$ cat src/rtl/v_pipe_update_ctrl.sv
// Purpose: control FSM for a sorted/CAM-style table. It sequences key compare, one state update, a clear sweep and a response.
// Latency: INSERT/DELETE are accepted at T, compared at T+1, updated at T+2, and respond at T+3. NOP responds at T+1. CLEAR responds after ENTRIES_N clear cycles.
// Backpressure: one command in flight; o_cmd_rdy is high only when idle, and o_rsp_vld holds until i_rsp_rdy.
//
// Ports:
//   clk, arst_n                        clock, asynchronous active-low reset
//   i_cmd_vld/i_cmd_op/i_cmd_key       command ingress (op 0 NOP, 1 INSERT, 2 DELETE, 3 CLEAR)
//   o_cmd_rdy                          command accept
//   o_pipe_key_r                       registered key driven to the compare block
//   i_match_hit/full/sel, i_mask_cmp   compare results, used only in the compare cycle
//   o_upd_vld/op/sel/mask              table update strobe (op 1 INSERT-new, 2 DELETE, 3 MODIFY)
//   o_clr_vld/o_clr_idx                clear-sweep strobe and entry index
//   o_rsp_vld/o_rsp_status/i_rsp_rdy   response (status 0 OK, 1 FULL, 2 NOTFOUND)

package cfg_pkg;
  parameter int ENTRIES_N = 8;
endpackage

package v_pkg;
  parameter int KEY_W = 16;
  typedef logic [KEY_W-1:0] key_t;
endpackage

module v_pipe_update_ctrl #(
  parameter int CLR_IDX_W = $clog2(cfg_pkg::ENTRIES_N)
) (
  input  logic                          clk,
  input  logic                          arst_n,
  input  logic                          i_cmd_vld,
  input  logic [1:0]                    i_cmd_op,
  input  v_pkg::key_t                   i_cmd_key,
  output logic                          o_cmd_rdy,
  output v_pkg::key_t                   o_pipe_key_r,
  input  logic                          i_match_hit,
  input  logic                          i_match_full,
  input  logic [cfg_pkg::ENTRIES_N-1:0] i_match_sel,
  input  logic [cfg_pkg::ENTRIES_N-1:0] i_mask_cmp,
  output logic                          o_upd_vld,
  output logic [1:0]                    o_upd_op,
  output logic [cfg_pkg::ENTRIES_N-1:0] o_upd_sel,
  output logic [cfg_pkg::ENTRIES_N-1:0] o_upd_mask,
  output logic                          o_clr_vld,
  output logic [CLR_IDX_W-1:0]          o_clr_idx,
  output logic                          o_rsp_vld,
  output logic [1:0]                    o_rsp_status,
  input  logic                          i_rsp_rdy
);

  localparam int N = cfg_pkg::ENTRIES_N;

  localparam logic [1:0] CMD_NOP = 2'd0;
  localparam logic [1:0] CMD_INS = 2'd1;
  localparam logic [1:0] CMD_DEL = 2'd2;
  localparam logic [1:0] CMD_CLR = 2'd3;

  localparam logic [1:0] UPD_INS = 2'd1;
  localparam logic [1:0] UPD_DEL = 2'd2;
  localparam logic [1:0] UPD_MOD = 2'd3;

  localparam logic [1:0] ST_OK       = 2'd0;
  localparam logic [1:0] ST_FULL     = 2'd1;
  localparam logic [1:0] ST_NOTFOUND = 2'd2;

  localparam logic [CLR_IDX_W-1:0] CLR_LAST = CLR_IDX_W'(N - 1);

  typedef enum logic [2:0] {
    S_IDLE = 3'd0,
    S_CMP  = 3'd1,
    S_UPD  = 3'd2,
    S_CLR  = 3'd3,
    S_RSP  = 3'd4
  } state_e;

  state_e          state_q, state_d;
  v_pkg::key_t     key_q, key_d;
  logic [1:0]      op_q, op_d;
  logic            hit_q, hit_d;
  logic            full_q, full_d;
  logic [N-1:0]    sel_q, sel_d;
  logic [N-1:0]    mask_q, mask_d;
  logic [1:0]      status_q, status_d;
  logic [CLR_IDX_W-1:0] clr_idx_q, clr_idx_d;

  always_ff @(posedge clk or negedge arst_n) begin
    if (!arst_n) begin
      state_q   <= S_IDLE;
      key_q     <= '0;
      op_q      <= '0;
      hit_q     <= 1'b0;
      full_q    <= 1'b0;
      sel_q     <= '0;
      mask_q    <= '0;
      status_q  <= ST_OK;
      clr_idx_q <= '0;
    end else begin
      state_q   <= state_d;
      key_q     <= key_d;
      op_q      <= op_d;
      hit_q     <= hit_d;
      full_q    <= full_d;
      sel_q     <= sel_d;
      mask_q    <= mask_d;
      status_q  <= status_d;
      clr_idx_q <= clr_idx_d;
    end
  end

  always_comb begin
    state_d    = state_q;
    key_d      = key_q;
    op_d       = op_q;
    hit_d      = hit_q;
    full_d     = full_q;
    sel_d      = sel_q;
    mask_d     = mask_q;
    status_d   = status_q;
    clr_idx_d  = clr_idx_q;
    o_cmd_rdy  = 1'b0;
    o_upd_vld  = 1'b0;
    o_upd_op   = '0;
    o_upd_sel  = '0;
    o_upd_mask = '0;
    o_clr_vld  = 1'b0;
    o_rsp_vld  = 1'b0;

    unique case (state_q)
      S_IDLE: begin
        o_cmd_rdy = 1'b1;
        if (i_cmd_vld) begin
          unique case (i_cmd_op)
            CMD_NOP: begin
              status_d = ST_OK;
              state_d  = S_RSP;
            end
            CMD_INS, CMD_DEL: begin
              key_d   = i_cmd_key;
              op_d    = i_cmd_op;
              state_d = S_CMP;
            end
            CMD_CLR: begin
              clr_idx_d = '0;
              state_d   = S_CLR;
            end
            default: state_d = S_IDLE;
          endcase
        end
      end

      // The compare block sees o_pipe_key_r this cycle. Its results are
      // captured only here, so match inputs in any other cycle are ignored.
      S_CMP: begin
        hit_d   = i_match_hit;
        full_d  = i_match_full;
        sel_d   = i_match_sel;
        mask_d  = i_mask_cmp;
        state_d = S_UPD;
      end

      S_UPD: begin
        state_d  = S_RSP;
        status_d = ST_OK;
        if (op_q == CMD_INS) begin
          if (hit_q) begin
            // The key already exists, so update it in place with no shift.
            o_upd_vld = 1'b1;
            o_upd_op  = UPD_MOD;
            o_upd_sel = sel_q;
          end else if (!full_q) begin
            o_upd_vld  = 1'b1;
            o_upd_op   = UPD_INS;
            o_upd_mask = mask_q;
          end else begin
            status_d = ST_FULL;
          end
        end else begin
          if (hit_q) begin
            o_upd_vld  = 1'b1;
            o_upd_op   = UPD_DEL;
            o_upd_sel  = sel_q;
            o_upd_mask = mask_q;
          end else begin
            status_d = ST_NOTFOUND;
          end
        end
      end

      // Stop at the last entry instead of wrapping, so exactly N strobes are issued.
      S_CLR: begin
        o_clr_vld = 1'b1;
        if (clr_idx_q == CLR_LAST) begin
          status_d = ST_OK;
          state_d  = S_RSP;
        end else begin
          clr_idx_d = clr_idx_q + CLR_IDX_W'(1);
        end
      end

      S_RSP: begin
        o_rsp_vld = 1'b1;
        if (i_rsp_rdy) state_d = S_IDLE;
      end

      default: state_d = S_IDLE;
    endcase
  end

  assign o_pipe_key_r = key_q;
  assign o_clr_idx    = clr_idx_q;
  assign o_rsp_status = o_rsp_vld ? status_q : 2'd0;

endmodule

$ cat config.mk
export PLATFORM = ihp-sg13g2
export DESIGN_NAME = v_pipe_update_ctrl
export DESIGN_NICKNAME = d
export VERILOG_FILES = /design/src/rtl/v_pipe_update_ctrl.sv
export SDC_FILE = /design/constraint.sdc
export NUM_CORES = 1
export LEC_CHECK = 0
export CAP_MARGIN = 20
export CORE_MARGIN = 20
export CORE_UTILIZATION = 60
export DETAILED_ROUTE_END_ITERATION = 8
export DONT_BUFFER_PORTS = 1
export PLACE_DENSITY_LB_ADDON = 0.1
export SYNTH_ARGS = -nofsm -noshare
export SYNTH_HDL_FRONTEND = slang
export SYNTH_SLANG_ARGS = --single-unit
$ cat constraint.sdc
create_clock -name clk -period 2.4 [get_ports clk]
set_input_delay 0.48 -clock clk [delete_from_list [all_inputs] [get_ports clk]]
set_output_delay 0.48 -clock clk [all_outputs]
set_load 0.02 [all_outputs]
==> flow_summary.html, run 1 <==
<table>
<tr><th>Metric</th><th>Value</th></tr>
<tr><th colspan="2">Floorplan</th></tr>
<tr><td># Taps</td><td>0</td></tr>
<tr><td>Die Width</td><td>116.7 µm</td></tr>
<tr><td>Starting utilization of the core area</td><td>0.6442</td></tr>
<tr><td>Area enclosed by the die boundary</td><td>13620 µm²</td></tr>
<tr><td>Core region area</td><td>5481 µm²</td></tr>
<tr><td>DIE HEIGHT</td><td>116.7 µm</td></tr>
<tr><td>Number of cell rows</td><td>19</td></tr>
<tr><td>I/O pin count</td><td>83</td></tr>
<tr><th colspan="2">Yosys</th></tr>
<tr><td>Simple-gate area share of the yosys netlist</td><td>0.1331</td></tr>
<tr><td>Gate count of the mapped netlist</td><td>157</td></tr>
<tr><td>Primary FF master, synth</td><td>dfrbpq_1</td></tr>
<tr><td>Ys Warns</td><td>1</td></tr>
<tr><td>Mean Syn Cell Area</td><td>22.49 µm²</td></tr>
<tr><td>Post-synthesis cell type count</td><td>26</td></tr>
<tr><td>Part of the Yosys area used for sequential elements</td><td>0.6105</td></tr>
<tr><td>Net count after synthesis</td><td>197</td></tr>
<tr><td>Summed instance area of the synthesized netlist</td><td>3531 µm²</td></tr>
<tr><td>Fraction of synthesized area in multiplexers</td><td>0.1747</td></tr>
<tr><td>Compound-cell area share of the yosys netlist</td><td>0.04676</td></tr>
<tr><td>Flops &amp; latches, synth</td><td>44</td></tr>
<tr><td>Xor/xnor share of the synthesized area</td><td>0.008222</td></tr>
<tr><td>Combinational family with the most area after synthesis</td><td>multiplexers</td></tr>
<tr><th colspan="2">Cells and area</th></tr>
<tr><td>Post-route core utilization</td><td>0.6673</td></tr>
<tr><td>Synthesis-to-finish area growth</td><td>3.597%</td></tr>
<tr><td>Final Instance Area</td><td>3658 µm²</td></tr>
<tr><td>Most common cell after layout, fill and taps aside</td><td>dfrbpq_1</td></tr>
<tr><td>Leading cell types in the layout, fill and taps excluded</td><td>dfrbpq_1, mux2_1, and2_1</td></tr>
<tr><td>Net total in the final layout</td><td>209</td></tr>
<tr><td>Count of antenna diodes in the layout</td><td>0</td></tr>
<tr><td>Share of layout cells above drive strength 1</td><td>0.07018</td></tr>
<tr><td>Layout filler cell count</td><td>231</td></tr>
<tr><th colspan="2">Global routing</th></tr>
<tr><td>Tot GR Track Use</td><td>0.06539</td></tr>
<tr><td>Antenna violations before repair</td><td>0</td></tr>
<tr><td>Vias in the first global route</td><td>1211</td></tr>
<tr><td>Pin count of the biggest net entering global routing</td><td>45</td></tr>
<tr><td>Remaining global-route overflow</td><td>0</td></tr>
<tr><td>First-pass GRT wire length</td><td>9.374 mm</td></tr>
<tr><th colspan="2">Timing</th></tr>
<tr><td>Final Slew Violations</td><td>0</td></tr>
<tr><td>Max-fanout violation count</td><td>0</td></tr>
<tr><td>Max transition margin</td><td>0.8110</td></tr>
<tr><td>Final critical delay including setup and external delays</td><td>1735 ps</td></tr>
<tr><td>Setup TNS Final</td><td>0 ps</td></tr>
<tr><td>Fin. Hold Viols</td><td>0</td></tr>
<tr><td>F_max</td><td>576.4 MHz</td></tr>
<tr><td>Clock Skews</td><td>3.910 ps</td></tr>
<tr><td>Final Worst Setup Slack</td><td>665.1 ps</td></tr>
<tr><td>Setup Viol. Count Final</td><td>0</td></tr>
<tr><td>Transition time at the pin with the least slew margin</td><td>474.0 ps</td></tr>
<tr><td>Unrepaired setup endpoints after global routing</td><td>false</td></tr>
<tr><td>Final period utilization</td><td>0.7229</td></tr>
<tr><th colspan="2">Drt</th></tr>
<tr><td>Wire length per cell</td><td>37.15 µm</td></tr>
<tr><td>Metal4 wire length</td><td>3 µm</td></tr>
<tr><td>Total routed wire length on the Metal2 layer</td><td>3.506 mm</td></tr>
<tr><td>Via count</td><td>1152</td></tr>
<tr><td>Routed Metal3 length</td><td>2.841 mm</td></tr>
<tr><td>Vias per cell</td><td>6.737</td></tr>
<tr><td>Starting DRC count in detailed routing</td><td>51</td></tr>
<tr><td>Count of nets left with antenna violations after detail routing</td><td>0</td></tr>
<tr><td>First-pass DRT Iterations</td><td>4</td></tr>
<tr><td>Routed wire length</td><td>6.352 mm</td></tr>
<tr><td>Count of unresolved DRC violations after routing</td><td>0</td></tr>
<tr><th colspan="2">Pwr</th></tr>
<tr><td>Combinational Power Share</td><td>0.208</td></tr>
<tr><td>Sequential cell fraction of total power</td><td>0.674</td></tr>
<tr><td>P_int</td><td>1903 µW</td></tr>
<tr><td>Pwr per Cell Area</td><td>696.0 nW/µm²</td></tr>
<tr><td>Static Leakage</td><td>0.1401 µW</td></tr>
<tr><td>Switching part of the total power</td><td>0.2526</td></tr>
<tr><td>Part of the total power dissipated in the clock network</td><td>0.117</td></tr>
<tr><td>Switching power of the nets</td><td>643.0 µW</td></tr>
<tr><td>Highest ir drop seen on vdd</td><td>3234 µV</td></tr>
<tr><th colspan="2">Clock network</th></tr>
<tr><td>Buffer cell driving the clock tree root</td><td>buf_4</td></tr>
<tr><td>Clock-pin slew of the registers on the worst-case setup and hold paths</td><td>40 ps</td></tr>
<tr><td>Inserted Clock Buffers</td><td>9</td></tr>
<tr><td>Clock insertion delay at the later pin of the skew report</td><td>220 ps</td></tr>
<tr><td>Number of cells upsized or downsized after cts</td><td>0</td></tr>
<tr><td>Post-CTS Setup Inserts</td><td>0</td></tr>
<tr><td>Maximum clock path buffer count</td><td>2</td></tr>
<tr><td>Hold-fix buffers, CTS</td><td>0</td></tr>
<tr><td>Clock tree from TritonCTS</td><td>built</td></tr>
<tr><td>Clock H-tree levels</td><td>3</td></tr>
<tr><td>Clock sink count</td><td>44</td></tr>
<tr><th colspan="2">Critical path</th></tr>
<tr><td>Slowest CP cell</td><td>dfrbpq_1</td></tr>
<tr><td>Crit end category</td><td>primary output</td></tr>
<tr><td>Sequence of cells on the critical path</td><td>nor2_1 -&gt; nand2_1 -&gt; nor2_2 -&gt; buf_1 -&gt; and2_1</td></tr>
<tr><td>WP buf/inv</td><td>1</td></tr>
<tr><td>Worst-path maximum fanout</td><td>8</td></tr>
<tr><td>Startpoint types</td><td>flop</td></tr>
<tr><td>Kind of critical path</td><td>reg2out</td></tr>
<tr><td>Required time of the worst setup path</td><td>1920 ps</td></tr>
<tr><td>Critical Path Max Stage Delay</td><td>240 ps</td></tr>
<tr><td>Data arrival time at the worst-slack endpoint</td><td>1250 ps</td></tr>
<tr><td>Top Family by Delay on Critical Path</td><td>simple AND/OR/NAND/NOR gates</td></tr>
<tr><th colspan="2">Hold path</th></tr>
<tr><td>Hold Crit Class</td><td>reg2reg</td></tr>
<tr><th colspan="2">Placement</th></tr>
<tr><td>Final estimated routing congestion in global placement</td><td>0.5474</td></tr>
<tr><td>Placement-stage cell area</td><td>3505 µm²</td></tr>
<tr><td>DP Worst Slack</td><td>917.4 ps</td></tr>
<tr><td>Half-perimeter wire length after detailed placement</td><td>5.077 mm</td></tr>
<tr><td>Buffers added on ports</td><td>0</td></tr>
<tr><th colspan="2">Status</th></tr>
<tr><td>Result of the run</td><td>complete, no violations</td></tr>
<tr><th colspan="2">Run</th></tr>
<tr><td>Maximum Capacitance Violations</td><td>0</td></tr>
</table>
## cell type report
class / count / area, µm² / share of cell area
inverter: 6 / 32.66 / 0.008929
timing repair buffer: 5 / 36.29 / 0.009921
clock inverter: 4 / 21.77 / 0.005952
sequential: 44 / 2156 / 0.5893
multi-input combinational: 103 / 1281 / 0.3502
clock buffer: 9 / 130.6 / 0.03571
## cells in the mapped netlist, types with 2 or more instances
cell	number	share of area
dfrbpq_1	44	0.61
and2_1	18	0.046
nand2b_1	3	0.0077
nor2b_1	4	0.010
a21oi_1	2	0.0051
o21ai_1	9	0.023
nor3_1	4	0.010
a21o_1	4	0.014
inv_1	6	0.0092
nor2_1	3	0.0062
mux2_1	34	0.17
nand2_1	7	0.014
nand3_1	5	0.013
buf_4	2	0.0082
## path summary, 6_finish.rpt
check                                       start                            to  slack, ps  depth (start not counted)
max                        state_q[0]$_DFFE_PN0P_                  o_upd_sel[2]        670                          5
min                           op_q[1]$_DFFE_PN0P_           op_q[1]$_DFFE_PN0P_        320                          2
max reg2reg                state_q[1]$_DFFE_PN0P_  o_pipe_key_r[11]$_DFFE_PN0P_        950                          5
min reg2reg                   op_q[1]$_DFFE_PN0P_           op_q[1]$_DFFE_PN0P_        320                          2
max in group asynchronous                  arst_n      o_clr_idx[1]$_DFFE_PN0P_       2010                          0
min in group asynchronous                  arst_n          sel_q[4]$_DFFE_PN0P_        360                          0
## routing by layer
metal / track usage / share of wire / vias to the layer above
Metal1: - / - / 601
Metal2: 0.1685 / 0.55 / 549
Metal3: 0.1017 / 0.45 / 2
Metal4: 0 / 0.00047 / 0
Metal5: 0 / 0 / -
## power by group through the flow
stage	combinational, µW	clock [µW]	sequential, µW
finish	530	299	1720
global route	583	336	1750
CTS	538	306	1730
global placement	510	0	1720
detailed placement	531	0	1740
floorplan	469	0	1670
## kinds of logic after synthesis
family                 count (synthesis)
XOR/XNOR                               2
AO/OA/AOI/OAI                         16
buffers and inverters                 10
AND/OR/NAND/NOR                       51
multiplexers                          34
flip-flops                            44
## worst reg2reg max path, delay by kind of cell, from the launching register on
family | cells | stage delay, ps
AND/OR/NAND/NOR | 2 | 480
buffers and inverters | 2 | 430
flip-flops | 1 | 240
multiplexers | 1 | 180
## flip-flops by register name, summed over array words and instances, names as in the netlist
register / cells
o_pipe_key_r: 16
state_q: 3
status_q: 2
hit_q: 1
op_q: 2
full_q: 1
sel_q: 8
mask_q: 8
o_clr_idx: 3
## through the flow
step / hold slack, ps / total power, µW / cells
2_1_floorplan: 273.5 / 2142 / 157
3_3_place_gp: 285.3 / 2233 / 158
3_5_place_dp: 303.1 / 2268 / 158
4_1_cts: 316.9 / 2570 / 171
5_1_grt: 305.5 / 2667 / 171
6_report: 317.0 / 2546 / 171
Power figures use the tool's default switching activity.
==> inputs of run 2 (changes only) <==
==> constraint.sdc (replaced) <==
create_clock -name clk -period 1.6 [get_ports clk]
set_input_delay 0.32 -clock clk [delete_from_list [all_inputs] [get_ports clk]]
set_output_delay 0.32 -clock clk [all_outputs]
set_load 0.02 [all_outputs]
==> run 2 against run 1 <==
Net effect: via count decreased by 2.2%; critical path type unchanged; hold slack worse by 150 ps; final cell count up 1.2%; critical endpoint is now o_upd_sel[3]; non-clock buffer count grew 2; first-iteration DRC count shrank 33%; power up 50%; flip-flop and latch count unchanged; clock power is 51% higher.
==> flow_summary.html, run 2 (synthesis gave the netlist of run 1 again) <==
<table>
<tr><th>Metric</th><th>Value</th></tr>
<tr><th colspan="2">Status</th></tr>
<tr><td>Result of the run</td><td>complete, no violations</td></tr>
<tr><th colspan="2">Global routing</th></tr>
<tr><td>Remaining global-route overflow</td><td>0 (unchanged)</td></tr>
<tr><td>Tot GR Track Use</td><td>0.06539 (unchanged)</td></tr>
<tr><td>First-pass GRT wire length</td><td>9.230 mm (-1.5%)</td></tr>
<tr><td>Vias in the first global route</td><td>1175 (-3.0%)</td></tr>
<tr><td>Pin count of the biggest net entering global routing</td><td>45 (unchanged)</td></tr>
<tr><td>Antenna violations before repair</td><td>0 (unchanged)</td></tr>
<tr><th colspan="2">Timing</th></tr>
<tr><td>Transition time at the pin with the least slew margin</td><td>330.0 ps (-143.9 ps)</td></tr>
<tr><td>Clock Skews</td><td>3.453 ps (-0.4567 ps)</td></tr>
<tr><td>Max transition margin</td><td>0.8684 (+0.05740)</td></tr>
<tr><td>Unrepaired setup endpoints after global routing</td><td>false</td></tr>
<tr><td>Final Slew Violations</td><td>0 (unchanged)</td></tr>
<tr><td>Final critical delay including setup and external delays</td><td>1445 ps</td></tr>
<tr><td>Setup Viol. Count Final</td><td>0 (unchanged)</td></tr>
<tr><td>Final period utilization</td><td>0.9029</td></tr>
<tr><td>Max-fanout violation count</td><td>0 (unchanged)</td></tr>
<tr><td>Setup TNS Final</td><td>0 ps (unchanged)</td></tr>
<tr><td>Fin. Hold Viols</td><td>0 (unchanged)</td></tr>
<tr><td>F_max</td><td>692.2 MHz</td></tr>
<tr><th colspan="2">Placement</th></tr>
<tr><td>Placement-stage cell area</td><td>3520 µm² (+0.41%)</td></tr>
<tr><td>Buffers added on ports</td><td>0 (unchanged)</td></tr>
<tr><td>Placed cells</td><td>160 (+1.3%)</td></tr>
<tr><td>Final estimated routing congestion in global placement</td><td>0.5457 (-0.31%)</td></tr>
<tr><td>Half-perimeter wire length after detailed placement</td><td>5.073 mm (about the same)</td></tr>
<tr><th colspan="2">Critical path</th></tr>
<tr><td>Capture point of the worst reg-to-reg path</td><td>o_pipe_key_r[11]$_DFFE_PN0P_</td></tr>
<tr><td>Critical Path Max Stage Delay</td><td>240 ps (about the same)</td></tr>
<tr><td>Worst-case reg-to-reg path depth</td><td>5 (unchanged)</td></tr>
<tr><td>Startpoint types</td><td>flop</td></tr>
<tr><td>End of the critical path</td><td>o_upd_sel[3]</td></tr>
<tr><td>Sequence of cells on the critical path</td><td>nor2_1 -&gt; nand2_2 -&gt; nor2_2 -&gt; buf_2 -&gt; and2_1</td></tr>
<tr><td>Crit end category</td><td>primary output</td></tr>
<tr><td>Startpoint of the worst-slack reg-to-reg timing path</td><td>state_q[0]$_DFFE_PN0P_</td></tr>
<tr><td>Kind of critical path</td><td>reg2out</td></tr>
<tr><td>Worst-path maximum fanout</td><td>8 (unchanged)</td></tr>
<tr><td>Data arrival time at the worst-slack endpoint</td><td>1120 ps (-130 ps)</td></tr>
<tr><td>Reg-to-reg slack, setup</td><td>360 ps (-590 ps)</td></tr>
<tr><td>CP startpoint</td><td>state_q[0]$_DFFE_PN0P_</td></tr>
<tr><td>Slowest CP cell</td><td>dfrbpq_1</td></tr>
<tr><td>Required time of the worst setup path</td><td>1280 ps (-640 ps)</td></tr>
<tr><th colspan="2">Drt</th></tr>
<tr><td>First-pass DRT Iterations</td><td>4 (unchanged)</td></tr>
<tr><td>Starting DRC count in detailed routing</td><td>34 (-33%)</td></tr>
<tr><td>Count of unresolved DRC violations after routing</td><td>0 (unchanged)</td></tr>
<tr><td>Count of nets left with antenna violations after detail routing</td><td>0 (unchanged)</td></tr>
<tr><td>Wire length per cell</td><td>36.67 µm (-1.3%)</td></tr>
<tr><td>Vias per cell</td><td>6.514 (-3.3%)</td></tr>
<tr><td>Via count</td><td>1127 (-2.2%)</td></tr>
<tr><td>Routed wire length</td><td>6.344 mm (-0.13%)</td></tr>
<tr><th colspan="2">Cells and area</th></tr>
<tr><td>Post-route core utilization</td><td>0.6710 (+0.003641)</td></tr>
<tr><td>Most common cell after layout, fill and taps aside</td><td>dfrbpq_1</td></tr>
<tr><td>Net total in the final layout</td><td>211 (+0.96%)</td></tr>
<tr><td>Count of antenna diodes in the layout</td><td>0 (unchanged)</td></tr>
<tr><td>Largest register FFs</td><td>16 (unchanged)</td></tr>
<tr><td>Share of layout cells above drive strength 1</td><td>0.08092 (+0.01075)</td></tr>
<tr><td>Final Instance Area</td><td>3678 µm² (+0.55%)</td></tr>
<tr><td>Synthesis-to-finish area growth</td><td>4.162%</td></tr>
<tr><td>Leading cell types in the layout, fill and taps excluded</td><td>dfrbpq_1, mux2_1, and2_1</td></tr>
<tr><td>Finished Layout Cells</td><td>173 (+1.2%)</td></tr>
<tr><th colspan="2">Pwr</th></tr>
<tr><td>Part of the total power dissipated in the clock network</td><td>0.118 (about the same)</td></tr>
<tr><td>Pwr per Cell Area</td><td>1042 nW/µm² (+50%)</td></tr>
<tr><td>Highest ir drop seen on vdd</td><td>9805 µV (+200%)</td></tr>
<tr><td>Combinational Power Share</td><td>0.210 (+0.002)</td></tr>
<tr><td>Total Power</td><td>3831 µW (+50%)</td></tr>
<tr><td>Switching power of the nets</td><td>966.2 µW (+50%)</td></tr>
<tr><td>P_int</td><td>2865 µW (+51%)</td></tr>
<tr><td>Static Leakage</td><td>0.1381 µW (-1.4%)</td></tr>
<tr><td>Sequential cell fraction of total power</td><td>0.672 (-0.002)</td></tr>
<tr><td>Switching part of the total power</td><td>0.2522 (-0.0003754)</td></tr>
<tr><th colspan="2">Floorplan</th></tr>
<tr><td># Taps</td><td>0 (unchanged)</td></tr>
<tr><td>Starting utilization of the core area</td><td>0.6442 (unchanged)</td></tr>
<tr><td>Core region area</td><td>5481 µm² (unchanged)</td></tr>
<tr><td>Area enclosed by the die boundary</td><td>13620 µm² (unchanged)</td></tr>
<tr><td>Number of cell rows</td><td>19 (unchanged)</td></tr>
<tr><td>DIE HEIGHT</td><td>116.7 µm (unchanged)</td></tr>
<tr><td>Die Width</td><td>116.7 µm (unchanged)</td></tr>
<tr><td>I/O pin count</td><td>83 (unchanged)</td></tr>
<tr><th colspan="2">Hold path</th></tr>
<tr><td>Hold Crit Class</td><td>in2reg</td></tr>
<tr><th colspan="2">Clock network</th></tr>
<tr><td>Maximum clock path buffer count</td><td>2 (unchanged)</td></tr>
<tr><td>Hold-fix buffers, CTS</td><td>0 (unchanged)</td></tr>
<tr><td>Clock insertion delay at the later pin of the skew report</td><td>220 ps (about the same)</td></tr>
<tr><td>Clock tree from TritonCTS</td><td>built</td></tr>
<tr><td>Inserted Clock Buffers</td><td>9 (unchanged)</td></tr>
<tr><td>Buffer cell driving the clock tree root</td><td>buf_4</td></tr>
<tr><td>Clock H-tree levels</td><td>3 (unchanged)</td></tr>
<tr><td>Clock sink count</td><td>44 (unchanged)</td></tr>
<tr><td>Clock-pin slew of the registers on the worst-case setup and hold paths</td><td>40 ps (about the same)</td></tr>
<tr><th colspan="2">Run</th></tr>
<tr><td>Maximum Capacitance Violations</td><td>0 (unchanged)</td></tr>
</table>
[run 2: critical path: cells and delay by family (launching register included)]
kind,cells,cell delay [ps]
simple gates,4,500
buf+inv,1,150
flops,1,240
[run 2: worst min path at each step]
stage,cells after the start,startpoint,endpoint
finish,1,i_rsp_rdy,state_q[2]$_DFFE_PN0P_
global route,1,i_rsp_rdy,state_q[2]$_DFFE_PN0P_
CTS,1,i_rsp_rdy,state_q[2]$_DFFE_PN0P_
detailed placement,2,op_q[0]$_DFFE_PN0P_,op_q[0]$_DFFE_PN0P_
global placement,2,op_q[1]$_DFFE_PN0P_,op_q[1]$_DFFE_PN0P_
floorplan,2,op_q[1]$_DFFE_PN0P_,op_q[1]$_DFFE_PN0P_
[run 2: stage by stage]
stage / hold WS (ps) / setup slack (ps)
after floorplan: 273.5 / 467.4
after global placement: 285.4 / 313.6
after detailed placement: 303.1 / 281.6
after CTS: 165.1 / 24.45
after global routing: 145.2 / 40.11
final: 170.3 / 155.4
[run 2: final cells by class]
| class | count | area (µm²) |
|---|---|---|
| Clock buffer | 9 | 130.6 |
| Clock inverter | 4 | 21.77 |
| Multi-Input combinational cell | 103 | 1285 |
| Fill cell | 232 | 1804 |
| Timing Repair Buffer | 7 | 52.62 |
| Sequential cell | 44 | 2156 |
| Inverter | 6 | 32.66 |
[run 2: power by group through the flow]
stage	registers, µW	clock network (µW)	logic (µW)
detailed placement	2600	0	814
CTS	2590	462	819
global route	2620	498	892
finish	2580	451	805
global placement	2580	0	775
floorplan	2510	0	703
[run 2: metal layers]
metal   wire (µm)  part of all wire  vias up  GRT usage
Metal5          0                 0        -          0
Metal2       3465              0.55      517     0.1682
Metal4         18            0.0028        0          0
Metal1          -                 -      602          -
Metal3       2861              0.45        8     0.1019
[run 2: what timing repair did]
action,CTS,global route
setup endpoints to repair,0,7
resized for setup,0,2
setup buffers,0,0
